==> config.mk <==
export PLATFORM = ihp-sg13g2
export DESIGN_NAME = queue_ctrl
export DESIGN_NICKNAME = d
export VERILOG_FILES = /design/src/rtl/quickq_pkg.sv /design/src/rtl/queue_ctrl.sv
export SDC_FILE = /design/constraint.sdc
export NUM_CORES = 1
export LEC_CHECK = 0
export BUFFER_PORTS_ARGS = -buffer_cell sg13g2_buf_2
export CORE_MARGIN = 20
export CORE_UTILIZATION = 61
export CTS_CLUSTER_SIZE = 6
export DETAILED_ROUTE_END_ITERATION = 8
export PLACE_DENSITY_LB_ADDON = 0.3
export SLEW_MARGIN = 5
export SYNTH_ARGS = -nofsm -noshare
export SYNTH_HDL_FRONTEND = slang
export SYNTH_SLANG_ARGS = --single-unit
export TNS_END_PERCENT = 1
==> constraint.sdc <==
create_clock -name clk -period 5.87 [get_ports clk]
set_input_delay 0.587 -clock clk [delete_from_list [all_inputs] [get_ports clk]]
set_output_delay 0.587 -clock clk [all_outputs]
set_load 0.03 [all_outputs]
==> src/rtl/quickq_pkg.sv <==
`default_nettype none
// +------------------------------------------------------------------+
// | quickq_pkg : key width, depth and FSM encoding for queue_ctrl     |
// | Revision   : 1.0                                                 |
// +------------------------------------------------------------------+
package quickq_pkg;

  localparam int KEY_W = 32;
  localparam int DEPTH = 16;

  typedef enum logic [1:0] {
    ST_IDLE     = 2'd0,
    ST_ENQ_SCAN = 2'd1,
    ST_DEQ_SCAN = 2'd2
  } state_e;

endpackage
`default_nettype wire

==> src/rtl/queue_ctrl.sv <==
`default_nettype none
// +------------------------------------------------------------------+
// | queue_ctrl : sorted-array priority queue controller (min at 0)    |
// | Revision   : 1.0                                                 |
// +------------------------------------------------------------------+
module queue_ctrl #(
  parameter int KEY_W = quickq_pkg::KEY_W,
  parameter int DEPTH = quickq_pkg::DEPTH
) (
  input  logic             clk,
  input  logic             rst,
  input  logic             flush,
  input  logic             enq_valid,
  output logic             enq_ready,
  input  logic [KEY_W-1:0] enq_key,
  input  logic             deq_req,
  output logic             deq_ready,
  output logic             deq_valid,
  output logic [KEY_W-1:0] deq_key,
  output logic             full,
  output logic             empty,
  output logic [31:0]      count,
  input  logic [31:0]      array_cnt_out,
  output logic             cnt_rst,
  output logic             array_cnt_ld,
  output logic             array_cnt_clr,
  output logic             array_cnt_decr,
  output logic             array_cnt_inc,
  output logic [31:0]      last_index,
  output logic [31:0]      rd_addr,
  input  logic [KEY_W-1:0] rd_data,
  output logic             wr_en,
  output logic [31:0]      wr_addr,
  output logic [KEY_W-1:0] wr_data
);

  import quickq_pkg::*;

  localparam logic [31:0] DEPTH_U = 32'(DEPTH);

  state_e           state_q, state_d;
  logic [31:0]      count_q, count_d;
  logic [KEY_W-1:0] key_q, key_d;
  logic [KEY_W-1:0] deq_key_q, deq_key_d;
  logic             deq_valid_q, deq_valid_d;

  logic             deq_fire;
  logic             enq_fire;
  logic             enq_stop;
  logic             deq_stop;
  logic [32:0]      p_plus1;

  logic             cmd_rst, cmd_ld, cmd_clr, cmd_decr, cmd_inc;
  logic             wr_en_c;
  logic [31:0]      rd_addr_c, wr_addr_c;
  logic [KEY_W-1:0] wr_data_c;

  assign full       = (count_q == DEPTH_U);
  assign empty      = (count_q == '0);
  assign count      = count_q;
  assign last_index = count_q;
  assign deq_valid  = deq_valid_q;
  assign deq_key    = deq_key_q;

  // Dequeue has priority: enq_ready drops whenever a dequeue is being accepted.
  assign deq_ready = (state_q == ST_IDLE) && !empty && !flush;
  assign enq_ready = (state_q == ST_IDLE) && !full && !flush && !(deq_req && deq_ready);
  assign deq_fire  = deq_req && deq_ready;
  assign enq_fire  = enq_valid && enq_ready;

  // Unsigned <= places a new key behind any equal keys already stored.
  assign enq_stop = (array_cnt_out == '0) || (rd_data <= key_q);
  assign p_plus1  = {1'b0, array_cnt_out} + 33'd1;
  assign deq_stop = (p_plus1 >= {1'b0, count_q});

  always_ff @(posedge clk or negedge rst) begin
    if (!rst) begin
      state_q     <= ST_IDLE;
      count_q     <= '0;
      key_q       <= '0;
      deq_key_q   <= '0;
      deq_valid_q <= 1'b0;
    end else begin
      state_q     <= state_d;
      count_q     <= count_d;
      key_q       <= key_d;
      deq_key_q   <= deq_key_d;
      deq_valid_q <= deq_valid_d;
    end
  end

  always_comb begin
    state_d = state_q;
    if (flush) begin
      state_d = ST_IDLE;
    end else begin
      case (state_q)
        ST_IDLE: begin
          if (deq_fire) begin
            state_d = ST_DEQ_SCAN;
          end else if (enq_fire) begin
            state_d = ST_ENQ_SCAN;
          end
        end
        ST_ENQ_SCAN: begin
          if (enq_stop) begin
            state_d = ST_IDLE;
          end
        end
        ST_DEQ_SCAN: begin
          if (deq_stop) begin
            state_d = ST_IDLE;
          end
        end
        default: state_d = ST_IDLE;
      endcase
    end
  end

  always_comb begin
    count_d     = count_q;
    key_d       = key_q;
    deq_key_d   = deq_key_q;
    deq_valid_d = 1'b0;
    cmd_rst     = 1'b0;
    cmd_ld      = 1'b0;
    cmd_clr     = 1'b0;
    cmd_decr    = 1'b0;
    cmd_inc     = 1'b0;
    rd_addr_c   = '0;
    wr_en_c     = 1'b0;
    wr_addr_c   = '0;
    wr_data_c   = '0;
    if (flush) begin
      cmd_rst = 1'b1;
      count_d = '0;
    end else begin
      case (state_q)
        ST_IDLE: begin
          if (deq_fire) begin
            deq_key_d   = rd_data;
            deq_valid_d = 1'b1;
            cmd_clr     = 1'b1;
          end else if (enq_fire) begin
            key_d  = enq_key;
            cmd_ld = 1'b1;
          end
        end
        ST_ENQ_SCAN: begin
          // Walk down from the tail, shifting larger keys up by one slot.
          rd_addr_c = array_cnt_out - 32'd1;
          wr_en_c   = 1'b1;
          wr_addr_c = array_cnt_out;
          if (enq_stop) begin
            wr_data_c = key_q;
            if (count_q != DEPTH_U) begin
              count_d = count_q + 32'd1;
            end
          end else begin
            wr_data_c = rd_data;
            cmd_decr  = 1'b1;
          end
        end
        ST_DEQ_SCAN: begin
          if (deq_stop) begin
            if (count_q != '0) begin
              count_d = count_q - 32'd1;
            end
          end else begin
            rd_addr_c = array_cnt_out + 32'd1;
            wr_en_c   = 1'b1;
            wr_addr_c = array_cnt_out;
            wr_data_c = rd_data;
            cmd_inc   = 1'b1;
          end
        end
        default: ;
      endcase
    end
  end

  // rst is active-low: commands and writes are forced off while it is held.
  assign cnt_rst        = cmd_rst  & rst;
  assign array_cnt_ld   = cmd_ld   & rst;
  assign array_cnt_clr  = cmd_clr  & rst;
  assign array_cnt_decr = cmd_decr & rst;
  assign array_cnt_inc  = cmd_inc  & rst;
  assign wr_en          = wr_en_c  & rst;
  assign rd_addr        = rd_addr_c;
  assign wr_addr        = wr_addr_c;
  assign wr_data        = wr_data_c;

endmodule
`default_nettype wire

# After elaboration in Yosys (flattened, before gate mapping)
# Cells that the tools add are included.
# Widths: inputs -> output; s select.
[totals]
output_inout_bits = 203
word_cells = 88
input_bits = 101
reg_bits = 99
[op_classes]
bitwise = 8
n_eq_ne = 9
n_addsub = 5
magnitude_cmp = 2
reduce_logical = 21
n_mux = 38
[op_table]
columns = ["operator", "n"]
rows = [
  ["$mux 32", 12],
  ["$pmux 32 s2", 4],
  ["$add 32x1->32 const B", 2],
  ["$logic_not 32->1", 2],
  ["$sub 32x1->32 const B", 2],
  ["$add 32x1->33 const B", 1],
  ["$ge 33x32->1", 1],
  ["$eq 32x5->1 const B", 1],
  ["$le 32x32->1", 1],
  ["$ne 32x5->1 const B", 1],
  ["$reduce_bool 32->1", 1],
  ["$mux 1", 15],
  ["$ne 3x3->1 const B", 4],
  ["$mux 2", 5],
  ["$logic_and 1x1->1", 7],
  ["$and 1x1->1", 6],
  ["$pmux 2 s3", 1],
  ["$reduce_and 3->1", 2],
  ["$reduce_and 5->1", 1],
  ["$logic_not 1->1", 4],
  ["$ne 4x4->1 const B", 1],
  ["$reduce_and 4->1", 1],
  ["$reduce_bool 3->1", 1],
  ["$eq 2x1->1 const B", 1],
  ["other kinds (5)", 6],
]

# Logic depth before layout (Yosys ltp)
# Gate-level depths: netlist of run 1.
[logic_depth]
ltp_word = 13
mapped_depth = 19
mapped_depth_nobuf = 11

# Least setup slack after synthesis of run 1
# OpenSTA, ideal clock, no wires.
[synth_path]
path_kind = "input port to output port"
startpoint = "input array_cnt_out[3]"
endpoint = "output rd_addr[18]"
n_path_buf = 6
t_required_ps = 5283
arrival_time_ps = 2739
stages = 17
setup_slack_ps = 2544
path_cell_list = "buf_2 > nand4_1 > buf_4 > buf_2 > nor4_1 > mux2_1 > nor4_1 > nand2_1 > nor4_1 > a221oi_1 > or4_1 > buf_8 > nand2_2 > buf_8 > buf_4 > a22oi_1 > o21ai_1"
[synth_via]
elab_chain_len = 5
word_cells_on_any_way = 7
cone_classes = "add/sub: 3; order compare: 1; mux: 3"
[synth_rtl]
columns = ["element", "line_no", "rtl"]
rows = [
  ["from (decl)", "queue_ctrl.sv:23", "input logic [31:0] array_cnt_out,"],
  ["$add 32x1->33", "queue_ctrl.sv:73", "assign p_plus1 = {1'b0, array_cnt_out} + 33'd1;"],
  ["$ge 33x32->1", "queue_ctrl.sv:74", "assign deq_stop = (p_plus1 >= {1'b0, count_q});"],
  ["$mux 32", "queue_ctrl.sv:165", "if (deq_stop) begin"],
  ["$pmux 32 s2 (*)", "queue_ctrl.sv:138", "case (state_q)"],
  ["$mux 32 (*)", "queue_ctrl.sv:134", "if (flush) begin"],
  ["to (decl)", "queue_ctrl.sv:30", "output logic [31:0] rd_addr,"],
]
# Mark *: on every way between the ends. The rest lies on a longest branch, timed or not.

# Worst setup path after layout of run 1
[layout_path]
startpoint = "input array_cnt_out[3]"
endpoint = "output wr_data[28]"
[layout_via]
elab_chain_len = 5
word_cells_on_any_way = 8
cone_classes = "add/sub: 1; order compare: 1; mux: 4; reduce/logical: 2"
[layout_rtl]
columns = ["element", "line_no", "rtl"]
rows = [
  ["$add 32x1->33 or $logic_not 32->1 (tied branches)", "queue_ctrl.sv:73, queue_ctrl.sv:72", ""],
  ["$ge 33x32->1 or $logic_or 1x1->1 (tied branches)", "queue_ctrl.sv:74, queue_ctrl.sv:72", ""],
  ["$mux 32 (on tied branches)", "queue_ctrl.sv:165, queue_ctrl.sv:154", ""],
  ["$pmux 32 s2 (*)", "queue_ctrl.sv:138", ""],
  ["$mux 32 (*)", "queue_ctrl.sv:134", ""],
  ["to (decl)", "queue_ctrl.sv:34", "output logic [KEY_W-1:0] wr_data"],
]
# Marks and branches as above.

==> flow_summary.json, run 1 <==
{
  "fmax_mhz": 204.9,
  "yosys.cell_types.count": 33,
  "clockBufferDepth": 2,
  "crit_path_start_kind": "input pin",
  "clk-insertion-delay-late_ns": 0.30,
  "critPathKind": "input pin to output port",
  "synth_comb_area_leader": "simple AND/OR/NAND/NOR gates",
  "mostFrequentLayoutCells": "304 x buf_2, 166 x buf_1, 144 x nand2_1",
  "fillers": 1461,
  "num_tap_cells": 0,
  "r2r_cells": 13,
  "finalSetupViolations": 0,
  "p_total_uw": 3508,
  "drv_fanout": 1,
  "grt_usage_pct": 14.69,
  "hold_ws_ns": 0.2838,
  "antenna_left": 0,
  "maxSlewHeadroom_pct": 72.80,
  "hp-class": "flip-flop to flip-flop",
  "first_pass_iters": 5,
  "final_hold_viol_count": 0,
  "overflow": 0,
  "violations": "fanout limit",
  "cts_buffers": 17,
  "syn-num-nets": 1584,
  "cpPeakStageDelay_ns": 0.51,
  "min_path_cells": 2,
  "dr_wl_metal4_mm": 3.829,
  "grt_pass1_wl_mm": 78.47,
  "layout_commonest_cell": "buf_2",
  "cp_cell_sequence": "buf_2, nand4_1, nor4_2, buf_1, nand4_1, a221oi_1, o21ai_1, nor4_1, nor2_1, o21ai_1, nand3_1, buf_2, buf_1, a22oi_1, inv_1, buf_2",
  "wl_metal2_mm": 23.84,
  "pin_count": 304,
  "arrival_ns": 4.29,
  "setup_slack_ns": 0.9906,
  "ys_seq_area_share_pct": 26.51,
  "post_cts_resized": 0,
  "ys.flop_type": "dfrbpq_1",
  "die_w_um": 213.2,
  "rows": 45,
  "peakVddDrop_mv": 4.832,
  "areaGrowthSynthToFinish_pct": 16.86,
  "status": "complete, but fails checks",
  "drive_above_1_share_pct": 18.32,
  "yosys.area_share.simple_pct": 34.18,
  "critPathMaxFanout": 8,
  "wl_metal3_mm": 23.97,
  "leakage_uw": 0.6254,
  "place.gp.congestion": 0.6272,
  "routed_wl_mm": 51.66,
  "slew_violations": 0,
  "skew_ns": 0.004075,
  "fin_crit_ns": 4.879,
  "critPathSlowestCell": "o21ai_1",
  "required_ns": 5.28,
  "dp_slack_ns": 1.023,
  "critPathTopFamily": "simple AND/OR/NAND/NOR gates",
  "synthMuxAreaShare_pct": 6.348,
  "syn_area_per_cell_sq_um": 12.34,
  "antenna_found_initial": 0,
  "netlist_area_sq_um": 18290,
  "via_per_inst": 6.806,
  "clock_sinks": 99,
  "cts-root-buf": "buf_8",
  "cp-end-kind": "output port",
  "synth-xor-area-share_pct": 2.698,
  "drtIter0Drc": 1031,
  "wire_per_inst_um": 28.76,
  "n_antenna_cell": 0,
  "cpMostUsedCell": "buf_2",
  "rsz0062_at_grt": "false",
  "max_cap_viol_count": 0,
  "ys_warn_count": 1,
  "ys_ff_latch": 99,
  "die_h_um": 213.2,
  "num_vias": 12224,
  "hpwl_mm": 42.11,
  "cts_tree": "built",
  "htreeDepth": 4,
  "io_buffers": 303,
  "path_buf_inv": 6,
  "powerDensity_nw_per_um2": 164.1,
  "coreArea_sq_um": 29390,
  "postCtsSetupBuffers": 0,
  "grt_max_degree": 17,
  "dieArea_sq_um": 45450,
  "hold_buffers": 0,
  "fin_nets": 1886,
  "ff2ff_setup_slack_ns": 2.80,
  "start_util_pct": 62.24,
  "worst_slew_pin_slew_ns": 0.6821,
  "synthCells": 1483,
  "clk_pin_slew_worst_paths_ns": 0.03,
  "post-route-drc-count": 0,
  "setup-tns-final_ns": 0,
  "grt_pass1_vias": 11650,
  "fin_crit_sh_pct": 83.13,
  "synth_compound_area_share_pct": 17.94,
  "path_depth": 16
}
-- sequential cells by signal, summed over array words and instances (netlist names) --
register / cells
deq_key: 32
state_q: 2
deq_valid: 1
key_q: 32
count: 32
-- final timing paths --
check | to | startpoint
min | deq_key[19] | deq_key[19]
max | wr_data[28] | array_cnt_out[3]
min in group asynchronous | deq_key[7] | rst
max reg2reg | count[3] | count[25]
max in group asynchronous | count[2] | rst
min reg2reg | deq_key[19] | deq_key[19]
-- report_power, final --
group          internal (uW)  switching [uW]
Clock                    414             210
Sequential              1270             153
Combinational            574             888
-- area by class of cell --
cell class / count / area, sq um / area share [%]
clock buffer: 17 / 749.3 / 3.505
clock inverter: 13 / 70.76 / 0.3310
inverter: 102 / 555.2 / 2.597
multi-input combinational: 1095 / 11190 / 52.35
sequential: 99 / 4850 / 22.69
timing repair buffer: 470 / 3963 / 18.54
-- cell usage after synthesis (all sizes together) (12+ instances only) --
cell type | number | share of area (%)
a21o | 12 | 0.83
a21oi | 84 | 4.2
a221oi | 34 | 2.7
a22oi | 79 | 4.7
and2 | 33 | 1.6
and4 | 13 | 1.0
buf | 187 | 9.3
dfrbpq | 99 | 27
inv | 102 | 3.0
mux2 | 64 | 6.3
nand2 | 145 | 5.8
nand2b | 48 | 2.4
nand3 | 117 | 5.8
nand4 | 33 | 2.0
nor2 | 93 | 3.7
nor2b | 25 | 1.2
nor3 | 48 | 2.4
nor4 | 48 | 3.1
o21ai | 112 | 5.6
or2 | 16 | 0.79
or4 | 36 | 2.9
xnor2 | 21 | 1.7
xor2 | 13 | 1.0
-- metal layers --
layer	share of wire (%)	track usage, %	vias up
Metal1	-	-	5886
Metal2	46	35.96	5668
Metal5	0.035	0	-
Metal4	7.4	0.9645	7
Metal3	46	23.35	663
-- cell families after synthesis --
family,count (synthesis)
flops,99
compound gates,321
mux,64
buf+inv,289
simple gates,676
xor+xnor,34
-- metrics by stage --
step / std cells / util (%) / cell area (sq um)
2_1_floorplan: 1483 / - / 18290
3_3_place_gp: 1766 / 69.94 / 20560
3_5_place_dp: 1766 / 69.94 / 20560
4_1_cts: 1796 / 72.73 / 21380
5_1_grt: 1796 / 72.73 / 21380
6_report: 1796 / 72.73 / 21380
-- worst reg2reg max path: stages, from the launching register on --
cell      delay (ns)
dfrbpq_1        0.22
buf_1           0.17
or2_1           0.21
or4_1           0.23
a221oi_1        0.13
nor2_1          0.06
o21ai_1         0.51
nand3_1         0.49
buf_1           0.21
buf_1           0.15
buf_1           0.17
buf_1           0.16
or4_1           0.21
nand3_1         0.05
No activity file was read; power rests on OpenSTA's default activity.
==> inputs of run 2 (changes only) <==
- CORE_UTILIZATION: 61 -> 56
- clock period: 5.87 -> 4.99 ns (I/O delays scaled with it)
==> flow_summary.json, run 2 (synthesis gave the netlist of run 1 again) <==
{
  "routed.top_layer": "Metal5",
  "n_antenna_cell": 0,
  "p_seq_share_pct": 40.5,
  "fin_area_sq_um": 21400,
  "maxSlewHeadroom_pct": 77.97,
  "clk_pin_slew_worst_paths_ns": 0.03,
  "overflow": 0,
  "critPathTopFamily": "simple AND/OR/NAND/NOR gates",
  "routed_wl_mm": 51.80,
  "wl_metal2_mm": 23.87,
  "drive_above_1_share_pct": 18.46,
  "die_h_um": 220.7,
  "critPathSlowestCell": "nand3_1",
  "wire_per_inst_um": 28.81,
  "cts-root-buf": "buf_8",
  "antenna_found_initial": 0,
  "cpPeakStageDelay_ns": 0.52,
  "required_ns": 4.49,
  "ff2ff_setup_slack_ns": 2.02,
  "worst_slew_pin_slew_ns": 0.5524,
  "setup_slack_ns": 0.7139,
  "num_tap_cells": 0,
  "start_util_pct": 57.06,
  "clock_power_share_pct": 17.8,
  "crit_path_start_kind": "input pin",
  "regArea_sq_um": 4850,
  "r2r_cells": 15,
  "setup-tns-final_ns": 0,
  "fillers": 1716,
  "finalSetupViolations": 0,
  "clockBufferDepth": 2,
  "fin_crit_sh_pct": 85.69,
  "die_w_um": 220.7,
  "cp_cell_sequence": "buf_2, nand4_1, nor4_2, buf_1, nand4_1, a221oi_1, o21ai_1, nor4_1, nor2_1, o21ai_1, nand3_1, buf_1, a22oi_1, inv_1, buf_2",
  "hold_buffers": 0,
  "num_vias": 12043,
  "areaGrowthSynthToFinish_pct": 16.97,
  "post-route-drc-count": 0,
  "place.gp.congestion": 0.6168,
  "p_sw_uw": 1462,
  "fin_nets": 1888,
  "antenna_left": 0,
  "drtIter0Drc": 1003,
  "worstHoldStart": "deq_key[27]",
  "postCtsSetupBuffers": 0,
  "post_cts_resized": 0,
  "mostFrequentLayoutCells": "307 x buf_2, 165 x buf_1, 144 x nand2_1",
  "grt_usage_pct": 13.69,
  "postPlaceCellArea_sq_um": 20580,
  "hold_ws_ns": 0.2852,
  "grt_max_degree": 17,
  "rows": 47,
  "final_hold_viol_count": 0,
  "p_int_uw": 2656,
  "arrival_ns": 3.78,
  "via_per_inst": 6.698,
  "final_core_util_pct": 66.74,
  "powerDensity_nw_per_um2": 192.5,
  "fin_crit_ns": 4.276,
  "fmax_mhz": 233.9,
  "clk-insertion-delay-late_ns": 0.30,
  "grt_pass1_wl_mm": 78.90,
  "skew_ns": 0.005054,
  "min_to": "deq_key[27]",
  "cp-end-kind": "output port",
  "critPathKind": "input pin to output port",
  "combPwrFrac_pct": 41.7,
  "violations": "fanout limit",
  "leakage_uw": 0.7865,
  "dieArea_sq_um": 48730,
  "reg2reg_from": "count[21]",
  "first_pass_iters": 5,
  "cts_tree": "built",
  "path_buf_inv": 5,
  "pin_count": 304,
  "slew_violations": 0,
  "clock_sinks": 99,
  "cts_buffers": 17,
  "drv_fanout": 1,
  "swShare_pct": 35.50,
  "htreeDepth": 4,
  "path_depth": 15,
  "dr_wl_metal4_mm": 3.391,
  "layout_commonest_cell": "buf_2",
  "rsz0062_at_grt": "false",
  "min_path_cells": 2,
  "hp-class": "flip-flop to flip-flop",
  "multiInputGateArea_sq_um": 11190,
  "r2r_end": "count[28]",
  "coreArea_sq_um": 32060,
  "io_buffers": 303,
  "dp_slack_ns": 0.7865,
  "peakVddDrop_mv": 3.774,
  "status": "complete, but fails checks",
  "wl_metal3_mm": 24.41,
  "max_cap_viol_count": 0,
  "critPathMaxFanout": 8,
  "grt_pass1_vias": 11500,
  "hpwl_mm": 42.71
}
run 2: layout make-up:
type	count	area share, %
Multi-Input combinational cell	1095	52.30
Sequential cell	99	22.66
Timing Repair Buffer	472	18.61
Clock buffer	17	3.502
Inverter	102	2.595
Clock inverter	13	0.3307
run 2: worst max path at each step:
stage,start,to,slack (ns)
global placement,array_cnt_out[3],wr_data[26],0.90
floorplan,array_cnt_out[3],rd_addr[18],1.84
finish,array_cnt_out[0],wr_data[29],0.71
detailed placement,array_cnt_out[3],wr_data[29],0.79
global route,array_cnt_out[3],wr_data[27],0.46
CTS,array_cnt_out[3],wr_data[29],0.79
run 2: layer usage:
layer   track usage (%)  up-vias
Metal1                -     5897
Metal2            32.47     5494
Metal3            22.58      638
Metal4           0.8750       14
Metal5                0        -
run 2: power groups by stage:
| stage | registers [uW] | logic [uW] | clock network [uW] |
|---|---|---|---|
| after floorplan | 1750 | 1070 | 0 |
| after CTS | 1670 | 1710 | 744 |
| final | 1670 | 1720 | 735 |
| after global routing | 1690 | 1850 | 769 |
| after detailed placement | 1670 | 1700 | 0 |
| after global placement | 1660 | 1670 | 0 |
run 2: worst min-delay path, stage by stage (launching register included):
cell and delay, ns:
dfrbpq_1 0.18, nand2_1 0.04, o21ai_1 0.04
run 2: through the flow:
| stage | instances | total power, uW |
|---|---|---|
| global placement | 1768 | 3329 |
| floorplan | 1483 | 2820 |
| CTS | 1798 | 4118 |
| finish | 1798 | 4119 |
| global route | 1798 | 4311 |
| detailed placement | 1768 | 3372 |
==> inputs of run 3 (changes only) <==
- GPL_TIMING_DRIVEN: unset -> 0
- MAX_ROUTING_LAYER: unset -> Metal4
==> flow_summary.json, run 3 (synthesis gave the netlist of run 1 again) <==
{
  "swShare_pct": 36.40,
  "peakVddDrop_mv": 2.866,
  "fin_crit_ns": 4.442,
  "critPathMaxFanout": 8,
  "pin_count": 304,
  "fmax_mhz": 225.1,
  "p_sw_uw": 1555,
  "overflow": 0,
  "drtIter0Drc": 1183,
  "mostFrequentLayoutCells": "316 x buf_2, 258 x buf_1, 144 x nand2_1",
  "status": "complete, but fails checks",
  "clk_pin_slew_worst_paths_ns": 0.03,
  "clock_power_share_pct": 17.3,
  "fillers": 1626,
  "antenna_left": 0,
  "p_seq_share_pct": 38.6,
  "wire_per_inst_um": 31.87,
  "grt_usage_pct": 22.40,
  "violations": "fanout limit",
  "layout_commonest_cell": "buf_2",
  "place.gp.congestion": 0.7876,
  "setup-tns-final_ns": 0,
  "dp_slack_ns": 0.6778,
  "p_int_uw": 2716,
  "hpwl_mm": 51.19,
  "grt_pass1_wl_mm": 90.44,
  "setup_slack_ns": 0.5477,
  "num_vias": 13121,
  "cts_buffers": 17,
  "cts-root-buf": "buf_8",
  "antenna_found_initial": 0,
  "clk-insertion-delay-late_ns": 0.30,
  "combPwrFrac_pct": 44.1,
  "n_antenna_cell": 0,
  "leakage_uw": 0.7346,
  "cts_tree": "built",
  "grt_max_degree": 17,
  "fin_area_sq_um": 22600,
  "critPathKind": "input pin to output port",
  "hold_buffers": 0,
  "fin_nets": 2014,
  "post-route-drc-count": 0,
  "io_buffers": 279,
  "powerDensity_nw_per_um2": 189.0,
  "worst_slew_pin_slew_ns": 0.4785,
  "post_cts_resized": 0,
  "clock_sinks": 99,
  "cp-end-kind": "output port",
  "finalSetupViolations": 0,
  "rows": 47,
  "hold_ws_ns": 0.2859,
  "rsz0062_at_grt": "false",
  "die_h_um": 220.7,
  "fin_crit_sh_pct": 89.02,
  "routed_wl_mm": 61.32,
  "hp-class": "flip-flop to flip-flop",
  "required_ns": 4.49,
  "die_w_um": 220.7,
  "final_hold_viol_count": 0,
  "first_pass_iters": 5,
  "coreArea_sq_um": 32060,
  "drive_above_1_share_pct": 18.97,
  "arrival_ns": 3.94,
  "postCtsSetupBuffers": 0,
  "start_util_pct": 57.06,
  "skew_ns": 0.01242,
  "via_per_inst": 6.820,
  "drv_fanout": 1,
  "max_cap_viol_count": 0,
  "num_tap_cells": 0,
  "postPlaceCellArea_sq_um": 21780,
  "slew_violations": 0,
  "crit_path_start_kind": "input pin",
  "areaGrowthSynthToFinish_pct": 23.55,
  "final_core_util_pct": 70.50,
  "dieArea_sq_um": 48730,
  "grt_pass1_vias": 12517,
  "clockBufferDepth": 2,
  "htreeDepth": 4,
  "maxSlewHeadroom_pct": 80.92
}
## run 3: cell types whose count changed in the layout (fill, tap and decap cells not counted)
| cell | delta |
|---|---|
| buf_1 | +93 |
| buf_4 | +13 |
| buf_8 | +11 |
| buf_2 | +9 |
## run 3: final cells by class
| class | instances | area (sq um) | share of cell area, % |
|---|---|---|---|
| plain buffers | 187 | 1698 | 7.513 |
| clock buffers | 17 | 749.3 | 3.315 |
| clock inverters | 13 | 70.76 | 0.3131 |
| inverters | 102 | 555.2 | 2.456 |
| multi-input cells | 1095 | 11190 | 49.51 |
| flip-flops and latches | 99 | 4850 | 21.46 |
| repair buffers | 411 | 3489 | 15.44 |
## run 3: final timing paths
path	start	end	depth (start not counted)	slack, ns
setup / recovery	array_cnt_out[4]	wr_data[1]	23	0.55
hold / removal	deq_key[12]	deq_key[12]	2	0.29
setup reg to reg	count[25]	deq_key[23]	14	1.81
hold reg to reg	deq_key[12]	deq_key[12]	2	0.29
max in group asynchronous	rst	key_q[12]	4	3.83
min in group asynchronous	rst	key_q[3]	2	0.59
## run 3: critical path, cell delays in order
cell	delay, ns
buf_2	0.06
buf_2	0.08
buf_1	0.16
inv_1	0.19
nor4_1	0.35
buf_2	0.18
buf_1	0.21
a21oi_1	0.13
a221oi_1	0.15
nand2_1	0.09
nor4_1	0.17
a221oi_1	0.17
or4_1	0.21
buf_8	0.10
nand3_1	0.04
buf_4	0.13
buf_8	0.08
buf_1	0.28
buf_8	0.16
buf_1	0.22
a22oi_1	0.11
inv_1	0.05
buf_2	0.13
## run 3: routing by layer
metal   share of wire (%)  GRT usage, %  up-vias  wire length (um)
Metal4                 12         2.752        0              7226
Metal1                  -             -     6155                 -
Metal3                 45         25.35      983             27510
Metal5                  0             -        -                 0
Metal2                 43         38.26     5983             26580
## run 3: per-stage QoR
stage,total power (uW),cells
after floorplan,2820,1483
after global placement,3377,1762
after detailed placement,3504,1894
after CTS,4246,1924
after global routing,4448,1924
final,4272,1924
## run 3: power groups by stage
| stage | registers [uW] | clock network [uW] | logic (uW) |
|---|---|---|---|
| floorplan | 1750 | 0 | 1070 |
| global route | 1670 | 772 | 2000 |
| CTS | 1650 | 745 | 1860 |
| global placement | 1640 | 0 | 1740 |
| detailed placement | 1650 | 0 | 1850 |
| finish | 1650 | 739 | 1890 |
